--- src/rtl/adder_pkg.sv ---
// Shared types and helpers for the pipelined adder: operation encoding,
// carry-in / operand-inversion selection and a geometry check for the slicing.
package adder_pkg;

  typedef enum logic [1:0] {
    ADD  = 2'd0,
    SUB  = 2'd1,
    ADDC = 2'd2,
    SUBB = 2'd3
  } op_e;

  // Subtraction is done as a + ~b + c0, so B is inverted for both SUB flavours.
  function automatic logic op_is_sub(op_e op);
    return (op == SUB) || (op == SUBB);
  endfunction

  // Borrow-in for SUBB is the complement of the carry-in into the adder.
  function automatic logic carry_in(op_e op, logic cin);
    logic c0;
    unique case (op)
      ADD:     c0 = 1'b0;
      SUB:     c0 = 1'b1;
      ADDC:    c0 = cin;
      SUBB:    c0 = ~cin;
      default: c0 = 1'b0;
    endcase
    return c0;
  endfunction

  function automatic bit geometry_ok(int width, int stages);
    return (stages >= 1) && (width >= stages) && (width % stages == 0);
  endfunction

endpackage

--- src/rtl/pipelined_adder_if.sv ---
// Operand/result handshake bundle of the pipelined adder. The adder is the
// slave; whoever feeds operands and drains results uses the master side.
interface pipelined_adder_if #(
  parameter int WIDTH = 8
);
  logic                in_valid_test;
  logic                in_ready_test;
  logic [WIDTH-1:0]    a_test;
  logic [WIDTH-1:0]    b_test;
  adder_pkg::op_e      op_test;
  logic                cin_test;
  logic                out_valid_test;
  logic                out_ready_test;
  logic [WIDTH-1:0]    sum_test;
  logic                carry_test;
  logic                ovf_test;

  modport slave (
    input  in_valid_test, a_test, b_test, op_test, cin_test, out_ready_test,
    output in_ready_test, out_valid_test, sum_test, carry_test, ovf_test
  );

  modport master (
    output in_valid_test, a_test, b_test, op_test, cin_test, out_ready_test,
    input  in_ready_test, out_valid_test, sum_test, carry_test, ovf_test
  );
endinterface

--- src/rtl/adder_slice.sv ---
// One pipeline stage: adds the low SW bits of the pending operands, then
// rotates the partial result word so the next stage again works on the low bits.
module adder_slice #(
  parameter int WIDTH = 8,
  parameter int SW    = 4
) (
  input  logic             clk,
  input  logic             rst_n,
  input  logic             up_valid,
  output logic             up_ready,
  input  logic [WIDTH-1:0] up_x,
  input  logic [WIDTH-1:0] up_y,
  input  logic             up_c,
  input  logic [1:0]       up_msb,
  output logic             dn_valid,
  input  logic             dn_ready,
  output logic [WIDTH-1:0] dn_x,
  output logic [WIDTH-1:0] dn_y,
  output logic             dn_c,
  output logic [1:0]       dn_msb
);

  logic [SW:0]      slice_sum;
  logic [WIDTH-1:0] x_next;
  logic [WIDTH-1:0] y_next;

  // An empty stage takes a beat even while downstream stalls.
  assign up_ready  = !dn_valid || dn_ready;
  assign slice_sum = {1'b0, up_x[SW-1:0]} + {1'b0, up_y[SW-1:0]} + {{SW{1'b0}}, up_c};

  // x carries finished slices in its top bits and unprocessed A slices below;
  // after STAGES rotations the finished slices sit in natural order.
  if (SW == WIDTH) begin : g_single
    assign x_next = slice_sum[SW-1:0];
    assign y_next = '0;
  end else begin : g_multi
    assign x_next = {slice_sum[SW-1:0], up_x[WIDTH-1:SW]};
    assign y_next = {{SW{1'b0}}, up_y[WIDTH-1:SW]};
  end

  // NOTE: non-blocking assignments so every stage samples its upstream's
  // pre-edge value; blocking here would let a beat race through several stages.
  always_ff @(posedge clk or negedge rst_n) begin
    if (!rst_n) begin
      dn_valid <= 1'b0;
      // NOTE: data registers are reset as well, not only the valid bit, so the
      // result outputs read 0 coming out of reset.
      dn_x     <= '0;
      dn_y     <= '0;
      dn_c     <= 1'b0;
      dn_msb   <= '0;
    end else if (up_ready) begin
      dn_valid <= up_valid;
      if (up_valid) begin
        dn_x   <= x_next;
        dn_y   <= y_next;
        dn_c   <= slice_sum[SW];
        dn_msb <= up_msb;
      end
    end
  end

endmodule

--- src/rtl/pipelined_adder.sv ---
// WIDTH-bit add/subtract split into STAGES carry-chain slices, one register per
// slice, with a valid/ready handshake whose bubbles collapse stage by stage.
module pipelined_adder
  import adder_pkg::*;
#(
  parameter int WIDTH  = 8,
  parameter int STAGES = 2
) (
  input logic              clk_test,
  input logic              rst_n_test,
  pipelined_adder_if.slave bus
);

  localparam int SW = WIDTH / STAGES;

  if (!geometry_ok(WIDTH, STAGES)) begin : g_bad_geometry
    $error("pipelined_adder: WIDTH must be a non-zero multiple of STAGES");
  end

  // Index k is the input side of stage k; index STAGES is the output register.
  logic             valid [0:STAGES];
  logic             ready [0:STAGES];
  logic [WIDTH-1:0] x     [0:STAGES];
  logic [WIDTH-1:0] y     [0:STAGES];
  logic             c     [0:STAGES];
  logic [1:0]       msb   [0:STAGES];

  assign valid[0] = bus.in_valid_test;
  assign x[0]     = bus.a_test;
  assign y[0]     = bus.b_test ^ {WIDTH{op_is_sub(bus.op_test)}};
  assign c[0]     = carry_in(bus.op_test, bus.cin_test);
  // Operand sign bits travel alongside because x is overwritten slice by slice.
  assign msb[0]   = {bus.a_test[WIDTH-1], y[0][WIDTH-1]};

  for (genvar k = 0; k < STAGES; k++) begin : g_stage
    adder_slice #(
      .WIDTH (WIDTH),
      .SW    (SW)
    ) u_slice (
      .clk      (clk_test),
      .rst_n    (rst_n_test),
      .up_valid (valid[k]),
      .up_ready (ready[k]),
      .up_x     (x[k]),
      .up_y     (y[k]),
      .up_c     (c[k]),
      .up_msb   (msb[k]),
      .dn_valid (valid[k+1]),
      .dn_ready (ready[k+1]),
      .dn_x     (x[k+1]),
      .dn_y     (y[k+1]),
      .dn_c     (c[k+1]),
      .dn_msb   (msb[k+1])
    );
  end

  assign ready[STAGES]      = bus.out_ready_test;
  assign bus.in_ready_test  = ready[0];
  assign bus.out_valid_test = valid[STAGES];
  assign bus.sum_test       = x[STAGES];
  assign bus.carry_test     = c[STAGES];
  // Same-sign operands producing an opposite-sign result is signed overflow.
  assign bus.ovf_test       = (msb[STAGES][1] == msb[STAGES][0]) &&
                              (x[STAGES][WIDTH-1] != msb[STAGES][1]);

endmodule

--- src/flat_wrapper.sv ---
// flat-port wrapper written by rule: the top's interface ports become plain ports
module pipelined_adder_flat import adder_pkg::*;
#(
  parameter int WIDTH  = 8,
  parameter int STAGES = 2
)
  (clk_test, rst_n_test, bus_in_valid_test, bus_a_test, bus_b_test, bus_op_test, bus_cin_test, bus_out_ready_test, bus_in_ready_test, bus_out_valid_test, bus_sum_test, bus_carry_test, bus_ovf_test);
  pipelined_adder_if #(.WIDTH(WIDTH)) bus_i ();
  input logic clk_test;
  input logic rst_n_test;
  input wire logic [$bits(bus_i.in_valid_test)-1:0] bus_in_valid_test;
  input wire logic [$bits(bus_i.a_test)-1:0] bus_a_test;
  input wire logic [$bits(bus_i.b_test)-1:0] bus_b_test;
  input wire logic [$bits(bus_i.op_test)-1:0] bus_op_test;
  input wire logic [$bits(bus_i.cin_test)-1:0] bus_cin_test;
  input wire logic [$bits(bus_i.out_ready_test)-1:0] bus_out_ready_test;
  output wire logic [$bits(bus_i.in_ready_test)-1:0] bus_in_ready_test;
  output wire logic [$bits(bus_i.out_valid_test)-1:0] bus_out_valid_test;
  output wire logic [$bits(bus_i.sum_test)-1:0] bus_sum_test;
  output wire logic [$bits(bus_i.carry_test)-1:0] bus_carry_test;
  output wire logic [$bits(bus_i.ovf_test)-1:0] bus_ovf_test;
  assign bus_i.in_valid_test = bus_in_valid_test;
  assign bus_i.a_test = bus_a_test;
  assign bus_i.b_test = bus_b_test;
  assign bus_i.op_test = bus_op_test;
  assign bus_i.cin_test = bus_cin_test;
  assign bus_i.out_ready_test = bus_out_ready_test;
  assign bus_in_ready_test = bus_i.in_ready_test;
  assign bus_out_valid_test = bus_i.out_valid_test;
  assign bus_sum_test = bus_i.sum_test;
  assign bus_carry_test = bus_i.carry_test;
  assign bus_ovf_test = bus_i.ovf_test;
  pipelined_adder #(.WIDTH(WIDTH), .STAGES(STAGES)) u_core (.clk_test(clk_test), .rst_n_test(rst_n_test), .bus(bus_i));
endmodule
--- config.mk ---
export PLATFORM = ihp-sg13g2
export DESIGN_NAME = pipelined_adder_flat
export DESIGN_NICKNAME = d
export VERILOG_FILES = /design/src/rtl/adder_pkg.sv /design/src/rtl/pipelined_adder_if.sv /design/src/rtl/adder_slice.sv /design/src/rtl/pipelined_adder.sv /design/src/flat_wrapper.sv
export SDC_FILE = /design/constraint.sdc
export NUM_CORES = 1
export LEC_CHECK = 0
export ABC_AREA = 1
export BUFFER_PORTS_ARGS = -buffer_cell sg13g2_buf_4
export CORE_UTILIZATION = 54
export CTS_CLUSTER_SIZE = 7
export DETAILED_ROUTE_END_ITERATION = 7
export HOLD_SLACK_MARGIN = 0.06
export PLACE_DENSITY = 0.87
export SLEW_MARGIN = 40
export SYNTH_ARGS = -nofsm -noshare
export SYNTH_HDL_FRONTEND = slang
export SYNTH_SLANG_ARGS = --single-unit
--- constraint.sdc ---
create_clock -name clk_test -period 1.19 [get_ports clk_test]
set_input_delay 0.119 -clock clk_test [delete_from_list [all_inputs] [get_ports clk_test]]
set_output_delay 0.119 -clock clk_test [all_outputs]
set_load 0.1 [all_outputs]
--- ihp-sg13g2_excerpts/config.mk ---
# Excerpt of ihp-sg13g2/config.mk
# The design's config.mk overrides what is set with ?=.
export DONT_USE_CELLS += \
sg13g2_lgcp_1 \
sg13g2_sighold \
sg13g2_slgcp_1 \
sg13g2_dfrbp_2
export IO_PLACER_V ?= Metal2
export IO_PLACER_H ?= Metal3
export MIN_ROUTING_LAYER    ?= Metal2
export MAX_ROUTING_LAYER    ?= Metal5
--- ihp-sg13g2_excerpts/tech.lef ---
# Excerpt of ihp-sg13g2/lef/sg13g2_tech.lef
LAYER Metal1
  TYPE ROUTING ;
  DIRECTION HORIZONTAL ;
  PITCH 0.42 ;
  WIDTH 0.16 ;
END Metal1
LAYER Metal2
  TYPE ROUTING ;
  DIRECTION VERTICAL ;
  PITCH 0.48 ;
  WIDTH 0.20 ;
END Metal2
LAYER Metal3
  TYPE ROUTING ;
  DIRECTION HORIZONTAL ;
  PITCH 0.42 ;
  WIDTH 0.20 ;
END Metal3
LAYER Metal4
  TYPE ROUTING ;
  DIRECTION VERTICAL ;
  PITCH 0.48 ;
  WIDTH 0.20 ;
END Metal4
LAYER Metal5
  TYPE ROUTING ;
  DIRECTION HORIZONTAL ;
  PITCH 0.42 ;
  WIDTH 0.20 ;
END Metal5
# Excerpt of ihp-sg13g2/lef/sg13g2_stdcell.lef
SITE CoreSite
  CLASS CORE ;
  SIZE 0.48 BY 3.78 ;
END CoreSite
--- ihp-sg13g2_excerpts/setRC.tcl ---
# Excerpt of ihp-sg13g2/setRC.tcl
# Resistance in kohm and capacitance in pF, per um of wire. Final timing uses extracted values instead.
set_layer_rc -layer Metal2 -resistance 2.53519E-03 -capacitance 1.69121E-04
set_layer_rc -layer Metal3 -resistance 1.54329E-03 -capacitance 1.82832E-04
set_layer_rc -layer Metal4 -resistance 6.31424E-04 -capacitance 1.66454E-04
set_layer_rc -layer Metal5 -resistance 6.84051E-04 -capacitance 8.57431E-05
set_wire_rc -signal -resistance 2.07259E-03 -capacitance 1.73072E-04
set_wire_rc -clock -resistance 2.48603E-03 -capacitance 1.44812E-04
--- ihp-sg13g2_excerpts/cells.lib ---
/* Parts of the Liberty data used for synthesis and timing (excerpt, values as in the source).
   Cells: for some kinds of gate, the type with the most total area after synthesis (run 1). It also
   covers part of the worst setup path after synthesis (run 1). Delay tables are given for some arcs
   of that path, cut to the rows and columns near its slews and loads. Everything else is left out.
   */
/* ihp-sg13g2/lib/sg13g2_stdcell_typ_1p20V_25C.lib */
library (sg13g2_stdcell_typ_1p20V_25C) {
  delay_model : table_lookup;
  capacitive_load_unit (1,pf);
  leakage_power_unit : "1pW";
  time_unit : "1ns";
  voltage_unit : "1V";
  input_threshold_pct_fall : 50;
  input_threshold_pct_rise : 50;
  nom_temperature : 25;
  nom_voltage : 1.2;
  output_threshold_pct_fall : 50;
  output_threshold_pct_rise : 50;
  slew_lower_threshold_pct_fall : 20;
  slew_lower_threshold_pct_rise : 20;
  slew_upper_threshold_pct_fall : 80;
  slew_upper_threshold_pct_rise : 80;
  operating_conditions (sg13g2_stdcell_typ_1p20V_25C) {
    process : 1;
    temperature : 25;
    voltage : 1.2;
  }
  lu_table_template (TIMING_DELAY_7x7ds1) {
    variable_1 : input_net_transition;
    variable_2 : total_output_net_capacitance;
  }
  cell (sg13g2_dfrbpq_1) {
    area : 48.9888;
    cell_leakage_power : 510.516;
    pin (Q) {
      direction : "output";
      function : "IQ";
      timing () {
        related_pin : "CLK";
        timing_sense : non_unate;
        timing_type : rising_edge;
        cell_fall (TIMING_DELAY_7x7ds1) {
          index_1 ("0.0186, 0.0966");
          index_2 ("0.0648, 0.108, 0.18");
          values ( \
            "0.300859, 0.396453, 0.555453", \
            "0.338701, 0.434144, 0.593605" \
          );
        }
      }
    }
    pin (CLK) {
      direction : "input";
      capacitance : 0.00276968;
    }
    pin (D) {
      direction : "input";
      capacitance : 0.00141962;
    }
    pin (RESET_B) {
      direction : "input";
      capacitance : 0.00508666;
    }
    ff (IQ,IQN) {
      clear : "RESET_B'";
      clocked_on : "CLK";
      next_state : "D";
    }
  }
  cell (sg13g2_nand2_1) {
    area : 7.2576;
    cell_leakage_power : 81.2456;
    pin (Y) {
      direction : "output";
      function : "!(A*B)";
    }
    pin (A) {
      direction : "input";
      capacitance : 0.00288593;
    }
    pin (B) {
      direction : "input";
      capacitance : 0.00297812;
    }
  }
  cell (sg13g2_o21ai_1) {
    area : 9.072;
    pin (Y) {
      direction : "output";
      function : "!((A1+A2)*B1)";
      timing () {
        related_pin : "A1";
        timing_sense : negative_unate;
        timing_type : combinational;
        cell_rise (TIMING_DELAY_7x7ds1) {
          index_1 ("0.3294, 0.6408, 1.263");
          index_2 ("0.0648, 0.108");
          values ( \
            "0.626565, 0.923634", \
            "0.737104, 1.04045", \
            "0.92049, 1.25197" \
          );
        }
      }
    }
    pin (A1) {
      direction : "input";
      capacitance : 0.00337155;
    }
    pin (A2) {
      direction : "input";
      capacitance : 0.0033406;
    }
    pin (B1) {
      direction : "input";
      capacitance : 0.00320963;
    }
  }
  cell (sg13g2_xnor2_1) {
    area : 14.5152;
    cell_leakage_power : 194.767;
    pin (Y) {
      direction : "output";
      function : "!(A^B)";
    }
    pin (A) {
      direction : "input";
      capacitance : 0.00562179;
    }
    pin (B) {
      direction : "input";
      capacitance : 0.00508831;
    }
  }
}
Yosys cells after proc, flatten, opt, wreduce, memory -nomap -nowiden
Index checks and enable logic that the tools add are counted.

word-level totals
  bits in registers = 28
  bits of input ports = 23
  logic and storage cells = 30
  output and inout bits = 12

cells by class
  reduce and logical (&&, ||, !) cells = 9
  add/subtract/negate cells = 4
  muxes and demuxes = 1
  bitwise operators = 2
  eq/ne operators = 5

operators by type and width
  operator                                                          count
  4-bit by 4-bit adder with 5-bit output                            2
  5-bit by 1-bit adder with 5-bit output                            2
  8-bit XOR                                                         1
  2-bit == test (second input constant)                             2
  1-bit one-hot mux with 4 select lines                             1
  2-bit AND reduction                                               2
  1-bit logical OR                                                  3
  2-bit by 1-bit == test with 1-bit output (second input constant)  1
  1-bit logical NOT                                                 2
  2-bit logical NOT                                                 1
  1-bit == test                                                     1
  1-bit logical AND                                                 1
  1-bit != test                                                     1
  1-bit NOT                                                         1

Longest topological paths before layout
Gate-level depths: netlist (run 1).

  depth after elaboration = 5
  mapped depth = 11

Cells and area by module
From an unflattened synthesis (run 1), not the netlist that was laid out.

unflattened totals
  cells, all modules = 155
  area, all modules = 3000.9 um2

by module, submodules not included
  module           cells each  sequential area each (um2)  times used  area an instance (um2)
  adder_slice      68          783.8                       2           1380.7
  pipelined_adder  19          0.0                         1           239.5

Least setup slack after synthesis (run 1)
No wires, ideal clock.

  kind = flip-flop to output port
  start = register u_core.g_stage[1].u_slice.dn_x[7]
  end = output bus_ovf_test
  buffers on the path = 0
  path slack = -189 ps
  arrival = 1260 ps
  stages on the path, launching flop included = 2
  path through = dfrbpq_1 o21ai_1

between the ends
  longest elaborated chain between the ends = 2

ends and longest elaborated chain
  item                      RTL line               source
  start: declaration        adder_slice.sv:17      output logic [WIDTH-1:0] dn_x,
  start signal: assignment  adder_slice.sv:55      dn_x <= x_next;
  1-bit != test             pipelined_adder.sv:64  (x[STAGES][WIDTH-1] != msb[STAGES][1]);
  1-bit logical AND         pipelined_adder.sv:63  assign bus.ovf_test = (msb[STAGES][1] == msb[STAGES][0]) &&
  end: declaration          flat_wrapper.sv:21     output wire logic [$bits(bus_i.ovf_test)-1:0] bus_ovf_test;

Every way passes these cells.

Final worst setup path (run 1)
  start = input bus_in_valid_test
  end = register u_core.g_stage[0].u_slice.dn_x[5]

between the ends
  longest elaborated chain between the ends = 1

ends and longest elaborated chain
  item                                  RTL line            source
  start: declaration                    flat_wrapper.sv:11  input wire logic [$bits(bus_i.in_valid_test)-1:0] bus_in_valid_test;
  2-bit AND reduction (no source line)  -
  end signal: assignment                adder_slice.sv:55
  end: declaration                      adder_slice.sv:17

Every way passes these cells.
A chain may end at the register's enable or synchronous reset.

Cells and area after synthesis (run 1), for the excerpt's cell types
cells by type
  cell                           count  total area (um2)
  dfrbpq_1                       26     1273.7
  nand2_1                        27     196.0
  xnor2_1                        11     159.7
  o21ai_1                        14     127.0
  types not in the excerpt (18)  66     713.0
  total                          144    2469.3

Slew, load and delay along the worst setup path after synthesis (run 1)
No wires, ideal clock.

start of the path
  kind = flip-flop to output port
  launch clock arrival = 0.0000 ns

arcs
  cell      arc       edge in and out  input slew (ns)  output load (pF)  cell delay (ns)
  dfrbpq_1  CLK -> Q  rise -> fall     0.0000           0.1090            0.3897
  o21ai_1   A1 -> Y   fall -> rise     0.3342           0.1000            0.8704

at the end point
  arrival = 1.2601 ns
  required time = 1.0710 ns
  path slack = -0.1891 ns

==> impl_metrics.py, run 1 <==
metrics = {
    "finish": {
        "area_growth_pct": 24.0,
        "drive_gt1_share_pct": 24.1,
        "antenna_cells": 0,
        "nNetsFinal": 217,
    },
    "sta": {
        "fanout_violations": 0,
        "fin_skew_ns": 0.0112,
        "setup_viol": 0,
        "worst_pin_slew_ns": 0.236,
        "final_hold_viol_count": 0,
        "worst_slack_ns": 0.0996,
        "fin_crit_ns": 1.09,
        "finalMaxSlewViolations": 0,
        "fin_tns_setup_ns": 0,
        "fin_crit_sh_pct": 91.6,
        "fmax_ghz": 0.917,
        "relSlewSlack_pct": 90.6,
        "fin_hold_ws_ns": 0.0985,
    },
    "global_route": {
        "grt_overflow_total": 0,
        "grt_first_pass_wirelength_mm": 6.86,
        "grt_pass1_vias": 1071,
        "track_usage_pct": 5.97,
        "grt_util_metal2_pct": 17.2,
        "grt_max_degree": 9,
        "grt_use_metal3_pct": 7.98,
        "grt_busiest_layer": "Metal2",
        "use_metal4_pct": 0,
        "antenna_found_initial": 0,
    },
    "die": {
        "ios": 35,
        "taps": 0,
        "core_mm2": 0.00432,
        "die_height_um": 103,
        "initial_core_util_pct": 57.2,
        "dieArea_mm2": 0.0105,
        "rows": 17,
        "die_w_um": 103,
    },
    "yosys": {
        "synth-seq-area-share_pct": 51.6,
        "synth_most_common_cell": "nand2_1",
        "yosys_warnings": 1,
        "syn-num-nets": 167,
        "avgSynthCellArea_um2": 17.1,
        "synth_top_area_share_pct": 51.6,
        "ys_ff_latch": 26,
        "synth_top_cells_by_area": "dfrbpq_1, nand2_1, xnor2_1",
        "syn_area_mm2": 0.00247,
        "synth_cell_types": 22,
        "ys_top_cells_by_count": "nand2_1, dfrbpq_1, inv_1, o21ai_1, xnor2_1",
        "synth_top_area_cell": "dfrbpq_1",
        "synth-main-ff-cell": "dfrbpq_1",
        "synth_cells": 144,
    },
    "detailed_routing": {
        "post-route-drc-count": 0,
        "avgViaCountPerCell": 5.42,
        "wl_per_cell_um": 21.8,
        "drt-initial-drc-count": 51,
        "via_count": 1056,
        "antenna_left": 0,
        "drt_wl_total_mm": 4.25,
        "drtPass1Iterations": 4,
    },
    "worst_setup_path": {
        "critPathLaunch": "bus_in_valid_test",
        "critPathKind": "primary input to register",
        "timing.rr.end": "u_core.g_stage[1].u_slice.dn_x[7]$_DFFE_PN0P_",
        "end_kind": "register",
        "crit_fanout": 8,
        "endpoint": "u_core.g_stage[0].u_slice.dn_x[5]$_DFFE_PN0P_",
        "rrSetupSlack_ns": 0.1,
        "r2r_start": "u_core.g_stage[0].u_slice.dn_y[0]$_DFFE_PN0P_",
        "r2r_cells": 9,
        "cp-start-kind": "primary input",
        "critical_path_arrival_ns": 1.18,
        "cp.required_ns": 1.28,
    },
    "worst_hold_path": {
        "worstHoldPathType": "primary input to asynchronous set/reset pin",
    },
    "clock_tree": {
        "clock_sinks": 26,
        "h-tree-depth": 2,
        "clk_root_buffer_cell": "buf_2",
        "clk_path_buf_depth": 2,
        "cts_buffers": 5,
        "cts.clk_slew.worst_paths_ns": 0.08,
        "clock_latency_ns": 0.21,
        "tritoncts": "done",
    },
    "power": {
        "power_density_mw_per_mm2": 915,
        "irDropWorstVdd_mv": 4.97,
        "leakage_nw": 101,
        "total_power_mw": 2.80,
    },
    "placed_design": {
        "dp_slack_ns": 0.115,
        "gp_congestion": 0.518,
        "io_buffers": 34,
        "dpl.hpwl_mm": 3.43,
    },
    "run_status": {
        "run_status": "finished, final reports clean",
    },
    "job": {
        "cap_violations": 0,
    },
}
==> how the worst min path moves through the flow <==
stage                                                             start                                             to  slack (ns)  depth (start not counted)
after floorplan                                              rst_n_test     u_core.g_stage[0].u_slice.dn_c$_DFFE_PN0P_        0.22                          0
after global placement    u_core.g_stage[1].u_slice.dn_x[4]$_DFFE_PN0P_  u_core.g_stage[1].u_slice.dn_x[4]$_DFFE_PN0P_        0.28                          2
after detailed placement  u_core.g_stage[1].u_slice.dn_x[6]$_DFFE_PN0P_  u_core.g_stage[1].u_slice.dn_x[6]$_DFFE_PN0P_        0.28                          2
after CTS                                                 bus_a_test[5]  u_core.g_stage[0].u_slice.dn_x[1]$_DFFE_PN0P_        0.06                          3
after global routing                                         rst_n_test  u_core.g_stage[0].u_slice.dn_y[2]$_DFFE_PN0P_        0.07                          1
final                                                        rst_n_test  u_core.g_stage[0].u_slice.dn_y[2]$_DFFE_PN0P_         0.1                          1
==> through the flow <==
| step | std cells | instance area [um2] | utilization, % |
|---|---|---|---|
| 6_report | 195 | 3060 | 70.9 |
| 4_1_cts | 191 | 3010 | 69.7 |
| 3_3_place_gp | 183 | 2950 | 68.3 |
| 3_5_place_dp | 183 | 2950 | 68.3 |
| 2_1_floorplan | 144 | 2470 | - |
| 5_1_grt | 195 | 3060 | 70.9 |
==> where the power goes <==
part,switching [mW],internal [mW]
Clock,0.179,0.0989
Sequential,0.0842,1.43
Combinational,0.676,0.330
==> critical path: stages <==
cell and delay, ns:
dlygate4sd3_1 0.36, buf_4 0.09, inv_1 0.03, nor2_1 0.14, buf_1 0.20, o21ai_1 0.09, a21o_1 0.12, o21ai_1 0.04
==> placed cells by master, fill, tap and decap left out, types with 3 or more instances in the layout <==
cell	Yosys	routed
nor2_1	9	9
nand3_1	3	3
mux2_1	7	7
dfrbpq_2	0	3
buf_2	0	5
buf_4	0	34
a21oi_1	5	5
nand2b_1	3	3
nand2_1	27	27
nand2_2	3	3
inv_1	14	16
xnor2_1	11	11
xor2_1	8	8
o21ai_1	14	14
dfrbpq_1	26	23
buf_1	2	12
==> state kept, by name, summed over array words and instances (netlist names) <==
register	count
u_core.g_stage.u_slice.dn_valid	2
u_core.g_stage.u_slice.dn_x	16
u_core.g_stage.u_slice.dn_y	3
u_core.g_stage.u_slice.dn_c	2
u_core.g_stage.u_slice.dn_msb	3
==> layer usage <==
metal | routed length, um | vias to the layer above
Metal3 | 1680 | 17
Metal1 | - | 579
Metal4 | 52 | 0
Metal2 | 2510 | 460
Metal5 | 0 | -
==> area by class of cell <==
cell class,count,area (um2)
Clock buffer,6,52.6
Timing Repair Buffer,47,606
Sequential cell,26,1280
Multi-Input combinational cell,100,1040
Clock inverter,2,10.9
Fill cell,200,1260
Inverter,14,76.2
==> cell families after synthesis <==
kind of cell / Yosys count / share of synthesized area (%)
buffers and inverters: 18 / 6.47
XOR/XNOR: 19 / 11.2
AO/OA/AOI/OAI: 23 / 8.96
AND/OR/NAND/NOR: 51 / 16.7
multiplexers: 7 / 5.14
flip-flops: 26 / 51.6
==> timing repair <==
action,CTS,global route
endpoints found under the setup margin,0,2
setup buffers,0,2
endpoints found under the hold margin,0,2
resized for setup,0,1
hold buffers,0,2
Power figures use the tool's default switching activity.
==> run 2, diff against run 1 <==
--- a/config.mk
+++ b/config.mk
@@ -7,11 +7,13 @@
 export LEC_CHECK = 0
 export ABC_AREA = 1
 export BUFFER_PORTS_ARGS = -buffer_cell sg13g2_buf_4
-export CORE_UTILIZATION = 54
+export CELL_PAD_IN_SITES_DETAIL_PLACEMENT = 1
+export CELL_PAD_IN_SITES_GLOBAL_PLACEMENT = 2
+export CORE_UTILIZATION = 35
 export CTS_CLUSTER_SIZE = 7
 export DETAILED_ROUTE_END_ITERATION = 7
 export HOLD_SLACK_MARGIN = 0.06
-export PLACE_DENSITY = 0.87
+export PLACE_DENSITY = 0.86
 export SLEW_MARGIN = 40
 export SYNTH_ARGS = -nofsm -noshare
 export SYNTH_HDL_FRONTEND = slang
==> run 2 against run 1 <==
  * First-iteration DRC count is 29% lower
  * Non-clock buffer count is 1 lower
  * Clock power is 33% higher
  * Sequential share of layout area is 0.084 points lower
  * Total power is 3.0% higher
  * Routed wire length is 2.2% higher
  * Critical path depth is 1 higher
  * Clock-buffer cell count stayed put
  * Largest cell class unchanged
==> impl_metrics.py, run 2 (synthesis results as in run 1) <==
metrics = {
    "worst_setup_path": {
        "critical_path_arrival_ns": 1.12,
        "rrSetupSlack_ns": 0.15,
        "end_kind": "register",
        "cp.required_ns": 1.27,
        "critPathKind": "register to register",
        "cp-start-kind": "register",
        "crit_fanout": 3,
    },
    "finish": {
        "finalInstanceArea_mm2": 0.00306,
        "final_common_cell": "buf_4",
        "fin_util_pct": 46.2,
        "nNetsFinal": 216,
        "drive_gt1_share_pct": 24.2,
        "final_cell_mix": "buf_4, nand2_1, dfrbpq_1",
        "top_register": "u_core.g_stage.u_slice.dn_x",
        "largest_register_ffs": 16,
        "area_growth_pct": 24.0,
        "antenna_cells": 0,
        "top_regs": "u_core.g_stage.u_slice.dn_x (16), u_core.g_stage.u_slice.dn_msb (3), u_core.g_stage.u_slice.dn_y (3)",
    },
    "sta": {
        "worst_pin_slew_ns": 0.242,
        "fanout_violations": 0,
        "relSlewSlack_pct": 90.4,
        "fin_crit_ns": 1.04,
        "final_hold_viol_count": 0,
        "setup_viol": 0,
        "fmax_ghz": 0.964,
        "finalMaxSlewViolations": 0,
        "fin_skew_ns": 0.00287,
        "fin_crit_sh_pct": 87.2,
    },
    "run_status": {
        "run_status": "finished, final reports clean",
    },
    "detailed_routing": {
        "antenna_left": 0,
        "drt_wl_total_mm": 4.34,
        "post-route-drc-count": 0,
        "dr_wl_metal4_um": 6,
        "avgViaCountPerCell": 5.27,
        "wl_per_cell_um": 22.4,
        "wl_metal3_mm": 1.84,
        "drt-initial-drc-count": 36,
        "drtPass1Iterations": 3,
        "via_count": 1022,
        "metal2_length_mm": 2.49,
    },
    "clock_tree": {
        "cts_buffers": 5,
        "postCtsSetupBuffers": 0,
        "tritoncts": "done",
        "cts_resized": 0,
        "h-tree-depth": 2,
        "clock_latency_ns": 0.20,
        "clock_sinks": 26,
        "clk_root_buffer_cell": "buf_4",
        "clk_path_buf_depth": 2,
        "cts.clk_slew.worst_paths_ns": 0.05,
        "hold_buffers": 0,
    },
    "power": {
        "power_density_mw_per_mm2": 942,
        "total_power_mw": 2.88,
        "irDropWorstVdd_mv": 3.56,
        "leakage_nw": 223,
    },
    "worst_hold_path": {
        "worstHoldPathType": "primary input to register",
    },
    "global_route": {
        "grt_first_pass_wirelength_mm": 7.04,
        "track_usage_pct": 4.55,
        "antenna_found_initial": 0,
        "grt_max_degree": 9,
        "grt_pass1_vias": 1177,
        "grt_overflow_total": 0,
    },
    "die": {
        "die_w_um": 119,
        "initial_core_util_pct": 37.2,
        "dieArea_mm2": 0.0142,
        "taps": 0,
        "core_mm2": 0.00663,
        "rows": 21,
        "die_height_um": 119,
        "ios": 35,
    },
    "placed_design": {
        "gp_congestion": 0.517,
        "dpl.hpwl_mm": 3.55,
        "io_buffers": 34,
        "placed_area_mm2": 0.00296,
    },
    "job": {
        "cap_violations": 0,
    },
}
run 2: stage by stage:
stage | hold slack [ns] | setup TNS [ns] | instances | setup WS, ns
after floorplan | 0.216 | -0.0330 | 144 | -0.0330
after global placement | 0.280 | 0 | 185 | 0.183
after detailed placement | 0.283 | 0 | 185 | 0.110
after CTS | 0.0878 | 0 | 193 | 0.140
after global routing | 0.0865 | -0.000223 | 194 | -0.000223
final | 0.0970 | 0 | 194 | 0.152
run 2: worst max-delay path: stages (launching register included):
cell and delay [ns]:
dfrbpq_1 0.22, xnor2_1 0.12, nor2_1 0.07, o21ai_1 0.12
o21ai_1 0.10, nand2_1 0.06, nand2_1 0.05, nand2_1 0.05
nand3b_1 0.09, nand2_1 0.05
run 2: final timing paths:
check,start,end,cells past startpoint
hold reg to reg,u_core.g_stage[1].u_slice.dn_x[6]$_DFFE_PN0P_,u_core.g_stage[1].u_slice.dn_x[6]$_DFFE_PN0P_,2
setup reg to reg,u_core.g_stage[0].u_slice.dn_x[0]$_DFFE_PN0P_,u_core.g_stage[1].u_slice.dn_x[7]$_DFFE_PN0P_,9
setup / recovery,u_core.g_stage[0].u_slice.dn_x[0]$_DFFE_PN0P_,u_core.g_stage[1].u_slice.dn_x[7]$_DFFE_PN0P_,9
min in group asynchronous,rst_n_test,u_core.g_stage[0].u_slice.dn_x[5]$_DFFE_PN0P_,1
max in group asynchronous,rst_n_test,u_core.g_stage[0].u_slice.dn_x[1]$_DFFE_PN0P_,2
hold / removal,bus_in_valid_test,u_core.g_stage[0].u_slice.dn_valid$_DFFE_PN0P_,3
run 2: layer usage:
| metal | track usage [%] | part of all wire, % | vias to the layer above |
|---|---|---|---|
| Metal1 | - | - | 584 |
| Metal2 | 11.8 | 57 | 436 |
| Metal3 | 7.01 | 42 | 2 |
| Metal4 | 0 | 0.14 | 0 |
| Metal5 | 0 | 0 | - |
run 2: layout make-up:
cell class | count | area [um2]
Clock buffer | 6 | 79.8
Clock inverter | 2 | 10.9
Sequential cell | 26 | 1280
Timing Repair Buffer | 46 | 582
Inverter | 14 | 76.2
Multi-Input combinational cell | 100 | 1040
Fill cell | 465 | 3570
run 2: power breakdown:
part / switching, mW / internal [mW]
clock network: 0.198 / 0.170
registers: 0.0848 / 1.44
logic: 0.665 / 0.327
==> run 3, diff against run 2 <==
--- a/config.mk
+++ b/config.mk
@@ -6,7 +6,7 @@
 export NUM_CORES = 1
 export LEC_CHECK = 0
 export ABC_AREA = 1
-export BUFFER_PORTS_ARGS = -buffer_cell sg13g2_buf_4
+export BUFFER_PORTS_ARGS = -buffer_cell sg13g2_buf_2
 export CELL_PAD_IN_SITES_DETAIL_PLACEMENT = 1
 export CELL_PAD_IN_SITES_GLOBAL_PLACEMENT = 2
 export CORE_UTILIZATION = 35
==> run 3 against run 2 <==
  * Global-route usage stayed put
  * Register-to-register slack about the same
  * Routed wire length barely moved
  * Clock power shrank 5%
  * Via count is 2.0% higher
  * Non-clock buffer count increased by 1
  * Cell count rose by 0.52%
  * Hold slack got worse by 0.00065 ns
  * Worst setup slack lost 0.013 ns
  * Critical path type unchanged
==> impl_metrics.py, run 3 (synthesis results as in run 1) <==
metrics = {
    "finish": {
        "final_cell_mix": "buf_2, nand2_1, dfrbpq_1",
        "largest_register_ffs": 16,
        "top_register": "u_core.g_stage.u_slice.dn_x",
        "drive_gt1_share_pct": 24.6,
        "area_growth_pct": 16.9,
        "nNetsFinal": 217,
        "antenna_cells": 0,
        "top_regs": "u_core.g_stage.u_slice.dn_x (16), u_core.g_stage.u_slice.dn_msb (3), u_core.g_stage.u_slice.dn_y (3)",
        "final_common_cell": "buf_2",
    },
    "sta": {
        "relSlewSlack_pct": 88.4,
        "worst_pin_slew_ns": 0.290,
        "setup_viol": 0,
        "fin_crit_ns": 1.05,
        "worst_slack_ns": 0.139,
        "fmax_ghz": 0.951,
        "final_hold_viol_count": 0,
        "rsz0062_at_grt": "no",
        "fin_tns_setup_ns": 0,
        "fin_skew_ns": 0.00185,
        "fanout_violations": 0,
        "fin_crit_sh_pct": 88.3,
        "finalMaxSlewViolations": 0,
    },
    "clock_tree": {
        "tritoncts": "done",
        "clock_sinks": 26,
        "cts_resized": 0,
        "cts.clk_slew.worst_paths_ns": 0.05,
        "hold_buffers": 0,
        "cts_buffers": 5,
        "postCtsSetupBuffers": 0,
        "clk_path_buf_depth": 2,
        "h-tree-depth": 2,
        "clock_latency_ns": 0.19,
        "clk_root_buffer_cell": "buf_4",
    },
    "placed_design": {
        "gp_congestion": 0.524,
        "dpl.hpwl_mm": 3.58,
        "io_buffers": 34,
        "dp_slack_ns": 0.0893,
    },
    "die": {
        "core_mm2": 0.00663,
        "die_w_um": 119,
        "rows": 21,
        "taps": 0,
        "dieArea_mm2": 0.0142,
        "initial_core_util_pct": 37.2,
        "die_height_um": 119,
        "ios": 35,
    },
    "detailed_routing": {
        "antenna_left": 0,
        "avgViaCountPerCell": 5.34,
        "drtPass1Iterations": 4,
        "wl_per_cell_um": 22.2,
        "drt-initial-drc-count": 36,
        "via_count": 1042,
        "post-route-drc-count": 0,
        "drt_wl_total_mm": 4.34,
    },
    "global_route": {
        "use_metal4_pct": 0,
        "grt_util_metal2_pct": 11.9,
        "track_usage_pct": 4.55,
        "grt_busiest_layer": "Metal2",
        "grt_first_pass_wirelength_mm": 7.05,
        "grt_max_degree": 9,
        "grt_use_metal3_pct": 6.91,
        "grt_pass1_vias": 1173,
        "grt_overflow_total": 0,
        "antenna_found_initial": 0,
    },
    "power": {
        "irDropWorstVdd_mv": 4.72,
        "power_density_mw_per_mm2": 967,
        "total_power_mw": 2.79,
        "leakage_nw": 228,
    },
    "worst_setup_path": {
        "cp_slowest_cell": "nor2_1",
        "crit_fanout": 7,
        "cp-start-kind": "register",
        "cp_cell_sequence": "nand2b_1 -> nor2_1 -> nor2_1 -> buf_1 -> mux2_1",
        "worst_path_most_repeated_cell": "nor2_1",
        "cp.required_ns": 1.27,
        "crit_buf_inv": 1,
        "critPathKind": "register to register",
        "crit_family": "simple AND/OR/NAND/NOR gates",
        "cp_slowest_stage_delay_ns": 0.24,
        "end_kind": "register",
        "critical_path_arrival_ns": 1.13,
    },
    "job": {
        "cap_violations": 0,
    },
    "run_status": {
        "run_status": "finished, final reports clean",
    },
    "worst_hold_path": {
        "worstHoldPathType": "primary input to register",
    },
}
-- run 3: layout make-up --
cell class              instances  area [um2]
fillers                       480        3740
flip-flops and latches         26        1280
multi-input cells             100        1040
repair buffers                 47         406
clock buffers                   6        79.8
inverters                      14        76.2
clock inverters                 2        10.9
-- run 3: stage by stage --
step	std cells	util (%)	hold WS [ns]	cell area, um2
after floorplan	144	-	0.216	2470
after global placement	186	42.1	0.278	2790
after detailed placement	186	42.1	0.283	2790
after CTS	194	43.4	0.0888	2880
after global routing	195	43.5	0.0890	2890
final	195	43.5	0.0964	2890
-- run 3: power breakdown --
group / internal, mW / switching (mW)
clock network: 0.170 / 0.180
registers: 1.44 / 0.0799
logic: 0.253 / 0.669
total: 1.86 / 0.929
-- run 3: worst min-delay path: stages --
cell,delay [ns]
buf_2,0.06
nand2_1,0.04
o21ai_1,0.04
-- run 3: final timing paths --
path | to | startpoint | slack (ns) | cells past startpoint
setup / recovery | u_core.g_stage[0].u_slice.dn_x[3]$_DFFE_PN0P_ | u_core.g_stage[1].u_slice.dn_valid$_DFFE_PN0P_ | 0.14 | 5
hold / removal | u_core.g_stage[0].u_slice.dn_x[1]$_DFFE_PN0P_ | bus_a_test[5] | 0.1 | 3
setup reg to reg | u_core.g_stage[0].u_slice.dn_x[3]$_DFFE_PN0P_ | u_core.g_stage[1].u_slice.dn_valid$_DFFE_PN0P_ | 0.14 | 5
hold reg to reg | u_core.g_stage[1].u_slice.dn_x[1]$_DFFE_PN0P_ | u_core.g_stage[1].u_slice.dn_x[1]$_DFFE_PN0P_ | 0.29 | 2
max in group asynchronous | u_core.g_stage[1].u_slice.dn_x[5]$_DFFE_PN0P_ | rst_n_test | 0.72 | 2
min in group asynchronous | u_core.g_stage[1].u_slice.dn_valid$_DFFE_PN0P_ | rst_n_test | 0.15 | 1
-- run 3: routing by layer --
| layer | routed length, um | vias up |
|---|---|---|
| Metal5 | 0 | - |
| Metal1 | - | 586 |
| Metal3 | 1860 | 5 |
| Metal4 | 43 | 0 |
| Metal2 | 2430 | 451 |
